===== src/rtl/mtl_timing_gen.sv =====
// mtl_timing_gen -- raster timing generator for the 800x480 MTL LCD panel.
//
// Owns the free-running Xpos/Ypos pixel counters consumed by the shape
// renderers and produces registered panel controls: hsd/vsd (active-low
// sync), den (data enable) and a one-clock frame_start pulse at (0,0).
//
// Build option MTL_TIMING_DLY_EN:
//   defined   - a PIPE_DLY-stage delay line (legal 1..4) follows the decode
//               register, giving control latency 1+PIPE_DLY so den lines up
//               with the renderer's registered RGB.
//   undefined - the decode register drives the outputs (latency 1) and
//               PIPE_DLY has no effect.
//
// Reset is asynchronous and active-high; on assertion the counters clear and
// every control stage returns to idle (hsd=1, vsd=1, den=0, frame_start=0).

module mtl_timing_gen #(
    parameter int H_TOTAL  = 1056,
    parameter int V_TOTAL  = 525,
    parameter int H_SYNC   = 30,
    parameter int H_BACK   = 16,
    parameter int H_ACTIVE = 800,
    parameter int V_SYNC   = 13,
    parameter int V_BACK   = 10,
    parameter int V_ACTIVE = 480,
    parameter int PIPE_DLY = 1
) (
    input  logic        clk,
    input  logic        reset,
    output logic [10:0] Xpos,
    output logic [9:0]  Ypos,
    output logic        hsd,
    output logic        vsd,
    output logic        den,
    output logic        frame_start
);

    // One bundle of panel controls, carried together through every stage.
    typedef struct packed {
        logic hsd;
        logic vsd;
        logic den;
        logic fs;
    } ctrl_t;

    localparam ctrl_t CTRL_IDLE = '{hsd: 1'b1, vsd: 1'b1, den: 1'b0, fs: 1'b0};

    // Counter wrap points.
    localparam logic [10:0] X_LAST = 11'(H_TOTAL - 1);
    localparam logic [9:0]  Y_LAST = 10'(V_TOTAL - 1);

    // Decode boundaries, held at 12 bits so the sums cannot overflow.
    localparam logic [11:0] H_SYNC_END  = 12'(H_SYNC);
    localparam logic [11:0] V_SYNC_END  = 12'(V_SYNC);
    localparam logic [11:0] H_DEN_FIRST = 12'(H_SYNC + H_BACK);
    localparam logic [11:0] H_DEN_LAST  = 12'(H_SYNC + H_BACK + H_ACTIVE - 1);
    localparam logic [11:0] V_DEN_FIRST = 12'(V_SYNC + V_BACK);
    localparam logic [11:0] V_DEN_LAST  = 12'(V_SYNC + V_BACK + V_ACTIVE - 1);

    // Number of delay stages after the decode register; zero when the
    // option is off, in which case PIPE_DLY has no effect.
`ifdef MTL_TIMING_DLY_EN
    localparam int DLY_STAGES = PIPE_DLY;
`else
    localparam int DLY_STAGES = PIPE_DLY * 0;
`endif

    logic [11:0] x_ext;
    logic [11:0] y_ext;
    ctrl_t       dec_d;
    ctrl_t       dec_q;
    ctrl_t       ctrl_out;

    // Raster counters: X steps every clock, Y steps on the X wrap, and both
    // return to zero together on the last pixel of the frame.
    always_ff @(posedge clk or posedge reset) begin
        // NOTE: registers use <= so each one samples pre-edge values; with =
        // the Y update would see the X value already written in this edge.
        if (reset) begin
            Xpos <= '0;
            Ypos <= '0;
        end else if (Xpos == X_LAST) begin
            Xpos <= '0;
            Ypos <= (Ypos == Y_LAST) ? '0 : Ypos + 10'd1;
        end else begin
            Xpos <= Xpos + 11'd1;
        end
    end

    assign x_ext = {1'b0, Xpos};
    assign y_ext = {2'b0, Ypos};

    // Combinational decode of the current counter position.
    always_comb begin
        // NOTE: default first so every path assigns every field; a missed
        // field would otherwise infer a latch.
        dec_d     = CTRL_IDLE;
        dec_d.hsd = !(x_ext < H_SYNC_END);
        dec_d.vsd = !(y_ext < V_SYNC_END);
        dec_d.den = (x_ext >= H_DEN_FIRST) && (x_ext <= H_DEN_LAST) &&
                    (y_ext >= V_DEN_FIRST) && (y_ext <= V_DEN_LAST);
        dec_d.fs  = (Xpos == 11'd0) && (Ypos == 10'd0);
    end

    // Decode register: controls for counter value N appear at cycle N+1.
    always_ff @(posedge clk or posedge reset) begin
        if (reset) begin
            dec_q <= CTRL_IDLE;
        end else begin
            dec_q <= dec_d;
        end
    end

    // Optional alignment delay line; shifts every clock, no stall.
    if (DLY_STAGES > 0) begin : g_dly
        ctrl_t dly_q [DLY_STAGES];

        // Shift register of control bundles, all stages idle on reset.
        always_ff @(posedge clk or posedge reset) begin
            // NOTE: this small array is reset on purpose: its stages reach the
            // panel pins, so stale contents would emit a partial pulse.
            if (reset) begin
                for (int i = 0; i < DLY_STAGES; i++) begin
                    dly_q[i] <= CTRL_IDLE;
                end
            end else begin
                dly_q[0] <= dec_q;
                for (int i = 1; i < DLY_STAGES; i++) begin
                    dly_q[i] <= dly_q[i-1];
                end
            end
        end

        assign ctrl_out = dly_q[DLY_STAGES-1];
    end else begin : g_nodly
        assign ctrl_out = dec_q;
    end

    assign hsd         = ctrl_out.hsd;
    assign vsd         = ctrl_out.vsd;
    assign den         = ctrl_out.den;
    assign frame_start = ctrl_out.fs;

endmodule

===== config.mk =====
export PLATFORM = asap7
export DESIGN_NAME = mtl_timing_gen
export DESIGN_NICKNAME = d
export VERILOG_FILES = /design/src/rtl/mtl_timing_gen.sv
export SDC_FILE = /design/constraint.sdc
export NUM_CORES = 1
export LEC_CHECK = 0
export BUFFER_PORTS_ARGS = -buffer_cell BUFx2_ASAP7_75t_R
export CAP_MARGIN = 20
export CORE_ASPECT_RATIO = 1.2
export CORE_UTILIZATION = 60
export CORNER = BC
export CTS_CLUSTER_DIAMETER = 40
export DETAILED_ROUTE_END_ITERATION = 8
export PLACE_DENSITY = 0.82
export SLEW_MARGIN = 10
export SYNTH_ARGS = -nofsm -noshare
export SYNTH_HDL_FRONTEND = slang
export SYNTH_SLANG_ARGS = --single-unit

===== constraint.sdc =====
# times in ps, capacitances in fF
create_clock -name clk -period 570 [get_ports clk]
set_input_delay 85.5 -clock clk [delete_from_list [all_inputs] [get_ports clk]]
set_output_delay 85.5 -clock clk [all_outputs]
set_load 0.5 [all_outputs]

==> results.md <==
* Status: finished, final reports clean
* Mapped cell area at 20.0 um2
* Length of routed M3 wiring at 203 um
* Commonest cells after routing, fill and taps aside: INVx1, BUFx2, DFFASRHQNx1, TIEHIx1, XNOR2x2
* Die area at 60.5 um2
* Yosys reg bits at 25
* Worst Hold Launch: Xpos[0]$_DFF_PP0_
* DRC Markers at 0
* Global route overflow at 0
* R2r setup slk at 325 ps
* Crit path kind: flip-flop to flip-flop
* Actual slew at the worst max-slew pin at approximately 160 ps
* Setup Buffers After CTS at 0
* Worst Path Max Fanout at 13
* Initial DRC Count at 31
* Final Cycle Share at 0.430
* Power Density at around 3400 nW/um2
* Max VDD drop at 0.00251 V
* Worst-Skew Late Latency at about 37 ps
* RR Startpoint: Xpos[1]$_DFF_PP0_
* M4 routed WL at 27 um
* Yosys cell types at 25
* RSZ-0062 raised after global routing: no
* Syn Area/Cell at between 0.1 and 0.15 um2
* Total number of vias at 1383
* Worst min-delay path class: flip-flop to flip-flop
* Clock root cell: BUFx2
* Final hold vios at 0
* Post-route ant nets at 0
* WP data required at 596 ps
* Int Power at 0.0582 mW
* Sequential fraction of design power at 0.477
* Clock Tree Buf Depth at 2
* Row count at 23
* Worst-path clk slew at 30 ps
* Tmin final at 245 ps
* Port Buf Inserts at 26
* Synthesis Warnings at 1
* Kind of start point of the critical path: flip-flop
* Final HPWL DP at 284 um
* Nets at 192
* Final wirelength at 362 um
* Initial core utilization at 0.615
* TritonRoute pass-1 iters at 4
* Fin area at 24.2 um2
* Core ar. at 32.5 um2
* Post-CTS Resized at 0
* Via density at 5.89
* Max-Cap Viols at 0
* Critical Path AT at 271 ps
* Num CTS Buffers at 3
* Die width at 7.27 um
* Drt wl/cell at 1.54 um
* Final setup viols at 0
* Sequential fraction of the synthesis area at 0.473
* Final TNS setup at 0 ps
* CTS Hold Bufs at 0
* Psw at 0.0233 mW
* Sw Ratio at 0.286
* Placement Cell Area at 23.7 um2
* CTS tree: done
* Cells after synthesis at 142
* Total power at 0.0815 mW
* Die Y at 8.33 um
* Share of layout cells above drive strength 1 at 0.302
* GPL Wtd Cong at 0.502
* R2r endpoint: Ypos[7]$_DFFE_PP0P_
* Pins Over Slew Limit at 0
* Clk pwr share at 0.485
* R2R depth at 4
* CP startpoint: Xpos[1]$_DFF_PP0_
* Vias in the first global route at 1326
* First-pass GRT wire length at between 500 and 600 um
* Ant. Diodes at 0
* Worst Clk Skew at 3.76 ps
* P&R area growth vs syn at 20.8%
* Dpl ws at 329 ps
* Max-Slew Margin vs Limit at 0.490
* Crit path capture: Ypos[7]$_DFFE_PP0P_
* # clock sinks at 25
* M2 WL at 115 um
* Largest net degree at the start of global routing at 26
* Combinational group share of total power at 0.037
* I/O Pins at 27
* Max Freq at 4.08 GHz
* Total global routing track utilization at 0.0791
* Static Leak at roughly 12 nW
* Setup WS post-layout at 325 ps
* H-tree levels at 1
* Crit path capture type: flip-flop
==> state kept, by name, summed over array words and instances, names as in the netlist <==
| register | cells |
|---|---|
| Xpos | 11 |
| Ypos | 10 |
| den | 1 |
| frame_start | 1 |
| hsd | 1 |
| vsd | 1 |
==> cells in the mapped netlist, drive strengths merged <==
cell	count	area (um2)
XOR2	1	0.160
OR2	5	0.437
INV	29	1.27
OA21	1	0.102
AND2	7	0.612
AND3	2	0.175
OR4	4	0.408
XNOR2	11	1.78
AND4	6	0.612
AO22	1	0.131
OAI21	5	0.583
AND5	2	0.233
NOR2	7	0.612
OR3	6	0.525
AOI211	1	0.175
OR5	5	0.583
DFFASRHQN	25	9.48
NAND2	4	0.350
BUF	7	0.583
AO21	8	0.700
AO32	1	0.117
OA211	3	0.350
TIEHI	1	0.0437
==> kinds of logic after synthesis <==
group | synth area share
AO/OA/AOI/OAI | 0.108
XOR/XNOR | 0.0969
buffers and inverters | 0.0925
AND/OR/NAND/NOR | 0.227
other | 0.00218
flip-flops | 0.473
==> layer usage <==
metal | share of wire | vias to the layer above | global-route usage
M3 | 0.56 | 73 | 0.182
M2 | 0.32 | 759 | 0.150
M5 | 0.041 | 0 | 0.0295
M6 | 0 | 0 | 0
M4 | 0.075 | 19 | 0.0199
M1 | - | 532 | -
M7 | 0 | - | 0
==> power by group through the flow <==
| stage | logic [mW] | registers [mW] | clock network, mW |
|---|---|---|---|
| after CTS | 0.00298 | 0.0389 | 0.0397 |
| after floorplan | 0.00259 | 0.0402 | 0 |
| after global placement | 0.00294 | 0.0402 | 0 |
| after global routing | 0.00332 | 0.0389 | 0.0411 |
| after detailed placement | 0.00299 | 0.0402 | 0 |
| final | 0.00305 | 0.0389 | 0.0396 |
==> per-stage QoR <==
stage               utilization  instances  hold WS (ps)
global placement          0.729        231          40.0
CTS                       0.743        235          40.6
global route              0.743        235          42.4
detailed placement        0.729        231          40.2
finish                    0.743        235          41.6
floorplan                     -        166          38.6
==> how the worst min path moves through the flow <==
stage	slack [ps]	depth (start not counted)	to
finish	42	0	Xpos[0]$_DFF_PP0_
global route	42	0	Xpos[0]$_DFF_PP0_
CTS	41	0	Xpos[0]$_DFF_PP0_
detailed placement	40	1	Ypos[9]$_DFFE_PP0P_
global placement	40	1	Ypos[9]$_DFFE_PP0P_
floorplan	39	1	Ypos[9]$_DFFE_PP0P_
==> layout make-up <==
class                   count  area [um2]
flip-flops and latches     25        9.48
multi-input cells          80        8.65
fillers                   176        8.35
repair buffers             26        1.90
well taps                  46        1.34
inverters                  29        1.27
tie cells                  25        1.09
clock buffers               4       0.452
==> worst max-delay path, stage by stage (launching register included) <==
cell and delay [ps]:
DFFASRHQNx1 59, OR5x1 46, OR5x1 65, OR5x1 40, XNOR2x2 21
Note: power is estimated with default switching activity, not from simulation.
